[src/rtl/spi_reg_controller.sv]
// spi_reg_controller: SPI mode-0 write-only frame receiver committing 16-bit frames into a config register bank
module spi_reg_controller #(
   parameter int NUM_REGS    = 5,
   parameter int DATA_W      = 8,
   parameter int SYNC_STAGES = 2
) (
   input  logic                       clk,
   input  logic                       rst_n,
   input  logic                       sclk,
   input  logic                       copi,
   input  logic                       ncs,
   output logic [NUM_REGS*DATA_W-1:0] regs_o,
   output logic                       wr_strobe,
   output logic [6:0]                 wr_addr,
   output logic                       frame_err
);
   typedef enum logic [1:0] {IDLE, SHIFT, COMMIT, DISCARD} state_e;
   localparam logic [6:0] NREG = 7'(NUM_REGS);
   logic [1:0]                 rst_sync_q;
   logic                       arst_n;
   logic [SYNC_STAGES-1:0]     sclk_q, copi_q, ncs_q, vld_q;
   logic                       sclk_hist_q, ncs_hist_q, armed_q;
   logic                       sclk_s, copi_s, ncs_s, sclk_rise, ncs_rise, ncs_fall, hold;
   state_e                     state_q, state_d;
   logic [4:0]                 bit_cnt_q, bit_cnt_d;
   logic [15:0]                shift_q, shift_d;
   logic [NUM_REGS*DATA_W-1:0] regs_q;
   logic                       wr_strobe_q, frame_err_q;
   logic [6:0]                 wr_addr_q;
   logic                       frame_ok, is_read;

   always_ff @(posedge clk or negedge rst_n)
      if (!rst_n) rst_sync_q <= '0;
      else        rst_sync_q <= {rst_sync_q[0], 1'b1};
   assign arst_n = rst_sync_q[1];

   assign sclk_s    = sclk_q[SYNC_STAGES-1];
   assign copi_s    = copi_q[SYNC_STAGES-1];
   assign ncs_s     = ncs_q[SYNC_STAGES-1];
   assign hold      = (state_q == COMMIT) || (state_q == DISCARD);
   assign sclk_rise = sclk_s & ~sclk_hist_q;
   assign ncs_rise  = ncs_s & ~ncs_hist_q;
   // a frame already running at reset release never arms, so its fall is ignored
   assign ncs_fall  = ~ncs_s & ncs_hist_q & armed_q;

   always_ff @(posedge clk or negedge arst_n)
      if (!arst_n) begin
         sclk_q      <= '0;
         copi_q      <= '0;
         ncs_q       <= '1;
         vld_q       <= '0;
         sclk_hist_q <= 1'b0;
         ncs_hist_q  <= 1'b1;
         armed_q     <= 1'b0;
      end else begin
         sclk_q      <= {sclk_q[SYNC_STAGES-2:0], sclk};
         copi_q      <= {copi_q[SYNC_STAGES-2:0], copi};
         ncs_q       <= {ncs_q[SYNC_STAGES-2:0], ncs};
         vld_q       <= {vld_q[SYNC_STAGES-2:0], 1'b1};
         sclk_hist_q <= sclk_s;
         ncs_hist_q  <= hold ? ncs_hist_q : ncs_s;
         armed_q     <= armed_q | (vld_q[SYNC_STAGES-1] & ncs_s);
      end

   assign frame_ok = (bit_cnt_q == 5'd16) && shift_q[15] && (shift_q[14:8] < NREG);
   assign is_read  = (bit_cnt_q == 5'd16) && !shift_q[15];

   always_comb begin
      state_d   = state_q;
      bit_cnt_d = bit_cnt_q;
      shift_d   = shift_q;
      case (state_q)
         IDLE:
            if (ncs_fall) begin
               state_d   = SHIFT;
               bit_cnt_d = '0;
               shift_d   = '0;
            end
         SHIFT:
            if (ncs_rise) state_d = frame_ok ? COMMIT : DISCARD;
            else if (sclk_rise) begin
               shift_d   = {shift_q[14:0], copi_s};
               bit_cnt_d = (bit_cnt_q == 5'd17) ? bit_cnt_q : bit_cnt_q + 5'd1;
            end
         default: state_d = IDLE;
      endcase
   end

   always_ff @(posedge clk or negedge arst_n)
      if (!arst_n) begin
         state_q     <= IDLE;
         bit_cnt_q   <= '0;
         shift_q     <= '0;
         regs_q      <= '0;
         wr_strobe_q <= 1'b0;
         wr_addr_q   <= '0;
         frame_err_q <= 1'b0;
      end else begin
         state_q     <= state_d;
         bit_cnt_q   <= bit_cnt_d;
         shift_q     <= shift_d;
         wr_strobe_q <= state_q == COMMIT;
         frame_err_q <= (state_q == DISCARD) && !is_read;
         if (state_q == COMMIT) begin
            regs_q[int'(shift_q[14:8])*DATA_W +: DATA_W] <= shift_q[DATA_W-1:0];
            wr_addr_q <= shift_q[14:8];
         end
      end

   assign regs_o    = regs_q;
   assign wr_strobe = wr_strobe_q;
   assign wr_addr   = wr_addr_q;
   assign frame_err = frame_err_q;
endmodule

[config.mk]
export PLATFORM = asap7
export DESIGN_NAME = spi_reg_controller
export DESIGN_NICKNAME = d
export VERILOG_FILES = /design/src/rtl/spi_reg_controller.sv
export SDC_FILE = /design/constraint.sdc
export NUM_CORES = 1
export LEC_CHECK = 0
export BUFFER_PORTS_ARGS = -buffer_cell BUFx2_ASAP7_75t_R
export CAP_MARGIN = 10
export CORE_ASPECT_RATIO = 1.4
export CORE_MARGIN = 2
export CORE_UTILIZATION = 35
export CORNER = BC
export CTS_CLUSTER_DIAMETER = 20
export CTS_CLUSTER_SIZE = 20
export DETAILED_ROUTE_END_ITERATION = 8
export HOLD_SLACK_MARGIN = 15.0
export PLACE_DENSITY = 0.54
export SYNTH_ARGS = -nofsm -noshare
export SYNTH_HDL_FRONTEND = slang
export SYNTH_SLANG_ARGS = --single-unit
[constraint.sdc]
# times in ps, capacitances in fF
create_clock -name clk -period 540 [get_ports clk]
set_clock_uncertainty 20 [all_clocks]
set_input_delay 81 -clock clk [delete_from_list [all_inputs] [get_ports clk]]
set_output_delay 81 -clock clk [all_outputs]
set_load 0.5 [all_outputs]
### Word level (Yosys, flattened, before mapping)

Cells that the tools add are included.

* bits in registers: 85
* input port bits: 5
* word-level logic and storage cells: 65

* add/subtract/negate cells: 2
* magnitude comparators: 1
* eq/ne operators: 10
* shift operators: 2
* muxes and demuxes: 14
* bitwise logic cells: 9
* reduce and logical (&&, ||, !) cells: 12

Operators by type and width (count)
* $mux 16: 3
* $bwmux 40: 1
* $shift 8x33->40 const A: 1
* $shiftx 8x33->40: 1
* $neg 10->33: 1
* $pmux 16 s2: 1
* $mux 5: 4
* $eq 5x5->1 const B: 2
* $ne 2x2->1 const B: 5
* $pmux 5 s2: 1
* $lt 7x3->1 const B: 1
* $add 5x1->5 const B: 1
* $and 1x1->1: 5
* $reduce_and 5->1: 1
* $eq 2x2->1 const B: 2
* $logic_and 1x1->1: 4
* $mux 2: 2
* $pmux 2 s2: 1
* $reduce_and 4->1: 1
* $not 1->1: 3
* $eq 2x1->1 const B: 1
* $logic_not 1->1: 2
* $logic_not 2->1: 1
* $reduce_and 2->1: 1
* other kinds (4): 4

### Depth between registers and ports, before layout

Gate-level depths: netlist of run 1.

* depth after elaboration: 6
* depth in mapped cells: 8
* gate-level depth less buffers: 5

### Worst setup path before layout of run 1

Ideal clock, no wire load.

* path kind: register -> register
* start point: register shift_q[9]
* end point: register regs_q[30], in the netlist regs_o[30]
* library setup time: 14.7 ps
* arrival time: 196.8 ps
* required time: 505.3 ps
* setup slack: 308.6 ps
* stages on the path, launching flop included: 8
* path buffers: 2
* path through: DFFASRHQNx1 > BUFx6f > AND4x2 > XNOR2x2 > AO211x2 > BUFx6f > NAND2x1 > OA21x2

* word-level cells in the longest chain between the ends: 3
* elaborated cells on any way between the ends: 4

RTL lines
* from (decl): RTL line 26 `logic [15:0] shift_q, shift_d;`
* from (signal assigned): RTL line 101 `shift_q <= shift_d;`
* $neg 10->33 (*): RTL line 105 `regs_q[int'(shift_q[14:8])*DATA_W +: DATA_W] <= shift_q[DATA_W-1:0];`
* $shiftx 8x33->40 / $shift 8x33->40 (equally long branches): RTL line 105
* $bwmux 40 (*): RTL line 105
* to (signal, indexed assignment): RTL line 105
* to (decl): RTL line 27 `logic [NUM_REGS*DATA_W-1:0] regs_q;`

Every way passes the cells marked *; elsewhere a longest branch is shown, timed or not.
A chain may end at the register's enable or synchronous reset.

### Final worst setup path of run 1

* start point: register state_q[1]
* end point: register bit_cnt_q[1]

* word-level cells in the longest chain between the ends: 3
* elaborated cells on any way between the ends: 9

RTL lines
* from (decl): RTL line 24 `state_e state_q, state_d;`
* from (signal assigned): RTL line 99 `state_q <= state_d;`
* $eq 2x1->1 / $logic_not 2->1 (equally long branches): RTL line 72 `case (state_q)`
* $ne 2x2->1 (no source line) / $reduce_bool 2->1 (equally long branches)
* $reduce_and 5->1 (no source line)
* to (signal assigned): RTL line 100 `bit_cnt_q <= bit_cnt_d;`
* to (decl): RTL line 25 `logic [4:0] bit_cnt_q, bit_cnt_d;`

Parallel ways exist; a longest one is shown, timed or not.

==> impl_metrics.toml, run 1 <==
[clock_tree]
h-tree-depth = 3
clock_latency_ps = 49
clk_pin_slew_ps = 19
cts_tree = "done"
clockBufferDepth = 2
cts_sinks = 85
cts_buffers = 9
clock_tree.root_cell = "BUFx4"

[placement]
dpl.cell_count = 597
portBuffers = 53
dp_hpwl_um = 797
gp_congestion = 0.540

[yosys]
ys_ff_latch = 85
syn_inst = 373
synth_flop_cell = "DFFASRHQNx1"
yosysWarnings = 1
postSynthAreaPerCell_um2 = 0.152
yosysSeqAreaShare_pct = 56.7
syn_area_um2 = 56.9
yosysTopAreaCell = "DFFASRHQNx1"
synth_cell_type_count = 31
yosysMostFrequentCell = "DFFASRHQNx1"
yosys-top-cells-count = "DFFASRHQNx1, INVx1, OA21x2"
synth-async-reset-ratio_pct = 100
yosys-top-cells-area = "DFFASRHQNx1, OA21x2, INVx1"
synth.top_cell.area_share_pct = 56.7

[setup_path]
path_class = "flip-flop to flip-flop"
cp_max_fo = 21
start_kind = "flip-flop"
crit_required_ps = 554
crit_path_frequent_cell = "AO32x1"
slowest_delay_ps = 82
rr_worst_depth = 4
rrSetupSlack_ps = 243
worstPathArrival_ps = 312
rr_startpoint = "state_q[1]"
cp_cell_sequence = "OA211x2, AO32x1, NAND2x1, AO32x1"
rr_endpoint = "bit_cnt_q[1]"
crit_path_end_kind = "flip-flop"
crit_slowest_cell = "AO32x1"

[layout]
drive_gt1_share_pct = 29.4
multi_input_area_um2 = 18.8
diodes = 0
regArea_um2 = 32.2
syn2layout_area_growth_pct = 19.6
stdcell_count = 624
fin_nets = 514
fillers = 841
utilization_pct = 42.8

[drt]
drt-wirelength-per-cell_um = 1.74
vias = 3575
ant_nets = 0
drt-vias-per-instance = 5.73
firstDrtPassIters = 3
drt-initial-drc-count = 86
routed_wl_mm = 1.09
drc_errors = 0

[global_routing]
grt_pass1_wl_mm = 1.74
grt_usage_pct = 4.84
overflow = 0
grt_max_degree = 49
grt_pass1_vias = 3375

[hold_path]
holdPathEnd = "armed_q"
holdPathStages = 1
min-delay-path-class = "flip-flop to flip-flop"
min_from = "vld_q[1]"

[power]
power_uw = 582
p_per_area_nw_per_um2 = 8550
p_leak_uw = 0.0294
max-vdd-ir-drop_mv = 2.01

[floorplan]
start_util_pct = 35.8
die_area_um2 = 282
num_io_pins = 54
die-width_um = 14.8
core_area_um2 = 159
rows = 55
fp.dieH_um = 19.1

[sta]
rsz0062_at_grt = "false"
slew_violations = 0
layout_min_cycle_time_ps = 297
post-route-period-util_pct = 55.0
holdWs_ps = 15.0
hold_viol_final = 0
setup_viol = 0
clock.fmax_ghz = 3.36
maxSlewHeadroom_pct = 47.4
worst_slew_pin_slew_ps = 168
fin_tns_setup_ps = 0

[flow_run]
cap_violations = 0

[status]
status = "complete, no violations"
-- layer usage --
metal  track usage (%)  wire length [um]  vias up  share of wire, %
M1                   -                 -     1352                 -
M2                10.2               415     2014                38
M3                10.0               560      159                52
M4                1.73                68       50               6.3
M5                1.69                42        0               3.9
M6                   0                 0        0                 0
M7                   0                 0        -                 0
-- critical path: cells and delay by family, from the launching register on --
family	cells	cell delay, ps
AND/OR/NAND/NOR	1	34
AO/OA/AOI/OAI	3	156
flip-flops	1	71
-- state kept, by name, indices dropped and copies added, names as in the netlist --
name and count:
armed_q 1, wr_strobe 1, vld_q 2, frame_err 1, regs_o 40, ncs_q 2, rst_sync_q 2, state_q 2
bit_cnt_q 5, sclk_q 2, copi_q 2, sclk_hist_q 1, shift_q 16, ncs_hist_q 1, wr_addr 7
-- logic make-up (layout without fill, tap and decap cells) --
family	Yosys count	after routing	synth area share, %
XOR/XNOR	4	4	1.13
flip-flops	85	85	56.7
other	1	87	0.0769
AO/OA/AOI/OAI	80	80	15.6
buffers and inverters	101	156	10.2
AND/OR/NAND/NOR	102	102	16.4
-- placed cells by master, fill, tap and decap left out, drive strengths merged --
cell,n
AND2,20
AND3,5
AND4,4
AND5,1
AO21,18
AO211,1
AO32,3
AOI21,1
BUF,77
DFFASRHQN,85
INV,79
NAND2,35
NAND3,1
NOR2,20
OA21,35
OA211,3
OAI21,3
OAI22,16
OR2,1
OR3,9
OR4,3
OR5,3
TIEHI,87
XNOR2,3
XOR2,1
-- power by group --
group / leakage (uW) / internal (uW) / switching, uW
Clock: 0.00154 / 77.4 / 85.4
Sequential: 0.00908 / 224 / 39.1
Combinational: 0.0188 / 76.6 / 79.1
Total: 0.0294 / 378 / 204
-- repair_timing --
item,in CTS,in global routing
gates resized for setup,0,0
hold buffers,11,0
hold endpoints to repair,11,0
setup buffers,0,0
-- how the worst max path moves through the flow --
stage	depth (start not counted)	to	slack, ps	startpoint
floorplan	1	ncs_hist_q	260	rst_sync_q[1]
detailed placement	4	bit_cnt_q[1]	248	state_q[1]
global placement	4	bit_cnt_q[1]	252	state_q[1]
CTS	4	bit_cnt_q[1]	244	state_q[1]
global route	4	bit_cnt_q[1]	235	state_q[1]
finish	4	bit_cnt_q[1]	243	state_q[1]
-- per-stage QoR --
stage,setup slack (ps),instance area (um2)
2_1_floorplan,260,60.6
3_3_place_gp,252,65.3
3_5_place_dp,248,65.3
4_1_cts,244,68.0
5_1_grt,235,68.0
6_report,243,68.0
-- layout make-up --
type / count / area share [%]
clock buffers: 12 / 2.29
clock inverters: 4 / 0.493
inverters: 75 / 4.89
multi-input cells: 186 / 27.7
flip-flops and latches: 85 / 47.4
well taps: 110 / 4.71
tie cells: 87 / 5.59
repair buffers: 65 / 6.99
Note: power is estimated with default switching activity, not from simulation.
==> run 2, diff against run 1 <==
PLACE_DENSITY = 0.56   (was 0.54)
clock period = 270 ps   (was 540 ps; I/O delays follow)
==> run 2 against run 1 <==
Effect of this change: flip-flop and latch count did not move; non-clock buffer count rose by 25; critical endpoint is now regs_o[23]; die area did not move; critical path type unchanged; count of clock-buffer cells in the layout fell by 1; combinational power rose by 120%; via count rose by 2.8%; sequential power rose by 98%.
==> impl_metrics.toml, run 2 (synthesized netlist as in run 1, its figures left out) <==
[placement]
gp_congestion = 0.557
dpl_worst_slack_ps = 31.7
portBuffers = 53
dp_hpwl_um = 831

[floorplan]
die-width_um = 14.8
fp.dieH_um = 19.1
core_area_um2 = 159
start_util_pct = 35.8
rows = 55
die_area_um2 = 282
num_io_pins = 54

[drt]
drt-wirelength-per-cell_um = 1.70
drc_errors = 0
firstDrtPassIters = 2
ant_nets = 0
routed_wl_mm = 1.10
drt-initial-drc-count = 70
vias = 3675
drt-vias-per-instance = 5.66

[hold_path]
holdPathStages = 1
min_from = "vld_q[1]"
min-delay-path-class = "flip-flop to flip-flop"
holdPathEnd = "armed_q"

[layout]
diodes = 0
largest_reg_flops = 40
fin_nets = 539
mostFrequentLayoutCells = "TIEHIx1, DFFASRHQNx1, BUFx2, INVx1, OA21x2"
mostFrequentLayoutCell = "TIEHIx1"
syn2layout_area_growth_pct = 23.6
drive_gt1_share_pct = 32.7
fillers = 849
utilization_pct = 44.3

[setup_path]
path_class = "flip-flop to flip-flop"
start_kind = "flip-flop"
cp_max_fo = 9
rr_endpoint = "regs_o[23]"
crit_path_end_kind = "flip-flop"
rr_startpoint = "shift_q[8]"
rr_worst_depth = 5
rrSetupSlack_ps = 27
worstPathArrival_ps = 257
crit_required_ps = 285

[power]
p_leak_uw = 0.0315
max-vdd-ir-drop_mv = 4.50
p_per_area_nw_per_um2 = 16700
power_uw = 1170

[clock_tree]
clock_tree.root_cell = "BUFx4"
cts_tree = "done"
h-tree-depth = 3
clockBufferDepth = 2
cts_buffers = 9
clock_latency_ps = 48
clk_pin_slew_ps = 21
cts_sinks = 85

[flow_run]
cap_violations = 0

[sta]
hold_viol_final = 0
layout_min_cycle_time_ps = 243
fin_tns_setup_ps = 0
fin_ws_ps = 27.3
rsz0062_at_grt = "false"
setup_viol = 0
holdWs_ps = 15.8
maxSlewHeadroom_pct = 75.6
clock.fmax_ghz = 4.12
worst_slew_pin_slew_ps = 77.9
post-route-period-util_pct = 89.9
slew_violations = 0

[global_routing]
grt_busiest_layer = "M3"
grt_max_degree = 41
grt_pass1_vias = 3533
grt_usage_pct = 4.92
grt_use_m2_pct = 10.2
overflow = 0
gr-usage-m4_pct = 1.57
grt_pass1_wl_mm = 1.80
gr-usage-m3_pct = 10.6

[status]
status = "complete, no violations"
## run 2: layout make-up
type / instances / area (um2) / share of cell area, %
Timing Repair Buffer: 90 / 6.87 / 9.77
Multi-Input combinational cell: 186 / 18.8 / 26.8
Clock buffer: 11 / 1.33 / 1.89
Sequential cell: 85 / 32.2 / 45.9
Clock inverter: 5 / 0.700 / 0.996
Tie cell: 87 / 3.81 / 5.41
Tap cell: 110 / 3.21 / 4.56
Inverter: 75 / 3.32 / 4.73
## run 2: routing by layer
layer | up-vias | wire, um
M7 | - | 0
M6 | 0 | 0
M5 | 0 | 31
M4 | 38 | 73
M3 | 137 | 592
M2 | 2098 | 406
M1 | 1402 | -
## run 2: worst max path at each step
stage                     startpoint         end  slack [ps]  depth (start not counted)
after floorplan           shift_q[9]  regs_o[30]          39                          7
after global placement    shift_q[8]  regs_o[23]          35                          5
after detailed placement  shift_q[8]  regs_o[23]          32                          5
after CTS                 shift_q[8]  regs_o[23]          28                          5
after global routing      shift_q[8]  regs_o[23]          23                          5
final                     shift_q[8]  regs_o[23]          27                          5
## run 2: where the power goes
group	switching (uW)	internal, uW	total [uW]
Clock	179	136	315
Sequential	72.6	447	520
Combinational	169	168	337
Total	421	751	1170
## run 2: worst max-delay path: stages, from the launching register on
cell and delay, ps:
DFFASRHQNx1 62, NAND2x2 24, XNOR2x2 28, OR5x1 53, OR4x1 35, OAI21x1 7
## run 2: per-stage QoR
| stage | cell area (um2) | instances |
|---|---|---|
| floorplan | 60.6 | 459 |
| global placement | 66.5 | 609 |
| detailed placement | 66.5 | 609 |
| CTS | 70.2 | 648 |
| global route | 70.3 | 649 |
| finish | 70.3 | 649 |
## run 2: what timing repair did
action | CTS | global route
hold buffers | 23 | 1
gates resized for setup | 0 | 0
setup buffers | 0 | 0
endpoints found under the hold margin | 10 | 1
endpoints found under the setup margin | 0 | 0
==> run 3, diff against run 2 <==
ABC_AREA = 1   (was not set)
GPL_TIMING_DRIVEN = 0   (was not set)
==> run 3 against run 2 <==
Effect of this change: final cell count up 12%; register-to-register slack worse by 11 ps; worst setup slack worse by 11 ps; critical path type unchanged; largest cell class unchanged; largest power group unchanged; highest routed layer unchanged.
==> impl_metrics.toml, run 3 <==
[status]
status = "complete, no violations"

[sta]
maxSlewHeadroom_pct = 76.5
worst_slew_pin_slew_ps = 75.2
post-route-period-util_pct = 93.8
fin_tns_setup_ps = 0
hold_viol_final = 0
slew_violations = 0
layout_min_cycle_time_ps = 253
rsz0062_at_grt = "false"
setup_viol = 0
clock.fmax_ghz = 3.95

[setup_path]
crit_required_ps = 284
critical_path.top_delay_family = "simple AND/OR/NAND/NOR gates"
rr_worst_depth = 8
crit_buf_inv = 3
cp.depth = 8
start_kind = "flip-flop"
cp_cell_sequence = "INVx2, NOR2x1, OA21x2, NAND2x2, AND2x2, INVx3, BUFx3, OAI22x1"
crit_slowest_cell = "DFFASRHQNx1"
worstPathArrival_ps = 267
path_class = "flip-flop to flip-flop"
slowest_delay_ps = 57
cp_max_fo = 10
crit_path_end_kind = "flip-flop"

[drt]
wl_m3_um = 662
routed_wl_mm = 1.18
drc_errors = 0
m2_length_um = 431
drt-wirelength-per-cell_um = 1.62
ant_nets = 0
drt-initial-drc-count = 119
m4_length_um = 52
vias = 4010
top_layer = "M5"
drt-vias-per-instance = 5.49
firstDrtPassIters = 4

[yosys]
yosys-top-cells-area = "DFFASRHQNx1, OAI21x1, NAND2x1"
yosysTopAreaCell = "DFFASRHQNx1"
syn_inst = 429
synth.top_cell.area_share_pct = 50.5
yosysMostFrequentCell = "DFFASRHQNx1"
synth_cell_type_count = 31
yosys-top-cells-count = "DFFASRHQNx1, INVx1, OAI21x1"
ys_ff_latch = 85
yosysSeqAreaShare_pct = 50.5
yosysWarnings = 1
synth-async-reset-ratio_pct = 100
syn_area_um2 = 63.7
postSynthAreaPerCell_um2 = 0.149
synth_flop_cell = "DFFASRHQNx1"

[layout]
mostFrequentLayoutCell = "TIEHIx1"
fillers = 927
multi_input_area_um2 = 25.8
mostFrequentLayoutCells = "TIEHIx1, BUFx2, DFFASRHQNx1, INVx1, OAI21x1"
regArea_um2 = 32.2
syn2layout_area_growth_pct = 24.3
diodes = 0
fin_nets = 615
stdcell_count = 730
utilization_pct = 44.6
largest_reg_flops = 40
drive_gt1_share_pct = 24.6

[floorplan]
core_area_um2 = 178
die_area_um2 = 308
start_util_pct = 35.9
fp.dieH_um = 20.0
rows = 58
num_io_pins = 54
die-width_um = 15.4

[power]
p_comb_share_pct = 27.2
swShare_pct = 38.3
max-vdd-ir-drop_mv = 3.83
p_leak_uw = 0.0379
internal_power_uw = 595
pwr-share-clk_pct = 31.0
p_seq_share_pct = 41.9
p_sw_uw = 369
power_uw = 964
p_per_area_nw_per_um2 = 12200

[placement]
gp_congestion = 0.554
dp_hpwl_um = 945
dpl.cell_count = 686
portBuffers = 53

[clock_tree]
clock_tree.root_cell = "BUFx4"
cts_sinks = 85
h-tree-depth = 3
clockBufferDepth = 2
clk_pin_slew_ps = 20
cts_resized = 0
cts_tree = "done"
cts_buffers = 9
clock_latency_ps = 49

[global_routing]
grt_max_degree = 41
grt_pass1_wl_mm = 1.95
grt_pass1_vias = 3937
grt_usage_pct = 4.83
overflow = 0

[hold_path]
min-delay-path-class = "flip-flop to flip-flop"
holdPathStages = 1

[flow_run]
cap_violations = 0
[run 3: worst paths after layout]
kind / from / to / slack, ps
max: state_q[1] / shift_q[14] / 17
max in group asynchronous: rst_sync_q[1] / ncs_q[1] / 136
max reg2reg: state_q[1] / shift_q[14] / 17
min: vld_q[1] / armed_q / 15
min reg2reg: vld_q[1] / armed_q / 15
min in group asynchronous: rst_sync_q[1] / regs_o[3] / 23
[run 3: power groups by stage]
stage               Combinational [uW]  Clock (uW)  Sequential, uW
floorplan                          204           0             411
global placement                   244           0             415
detailed placement                 251           0             415
CTS                                261         307             405
global route                       278         321             407
finish                             262         298             404
[run 3: final cells by class]
cell class	count	share of cell area, %
Buffer	16	2.13
Inverter	88	5.02
Timing Repair Buffer	84	8.39
Clock buffer	11	1.67
Tie cell	87	4.80
Clock inverter	4	0.460
Multi-Input combinational cell	239	32.6
Sequential cell	85	40.7
Tap cell	116	4.27
[run 3: what timing repair did]
item                       CTS  global route
setup buffers                0             2
setup endpoints to repair    0             1
hold buffers                27             0
hold endpoints to repair    11             0
[run 3: cells by family after synthesis]
logic type,Yosys count,share of synthesized area (%)
and+or+nand+nor,133,20.9
DFF,85,50.5
AOI/OAI and AO/OA,103,18.8
other,1,0.0686
xor gates and xnor gates,3,0.778
buffers and inverters,104,8.87
[run 3: per-layer routing]
| metal | GRT usage (%) | up-vias |
|---|---|---|
| M4 | 1.31 | 38 |
| M2 | 9.46 | 2238 |
| M6 | 0 | 0 |
| M5 | 1.80 | 0 |
| M3 | 10.8 | 109 |
| M1 | - | 1625 |
| M7 | 0 | - |
[run 3: per-stage QoR]
stage	hold slack [ps]	worst slack [ps]	cell area (um2)
after floorplan	3.60	34.4	67.5
after global placement	10.9	15.7	74.8
after detailed placement	11.3	13.0	75.4
after CTS	15.2	8.46	79.1
after global routing	16.9	6.58	79.2
final	14.7	16.7	79.2
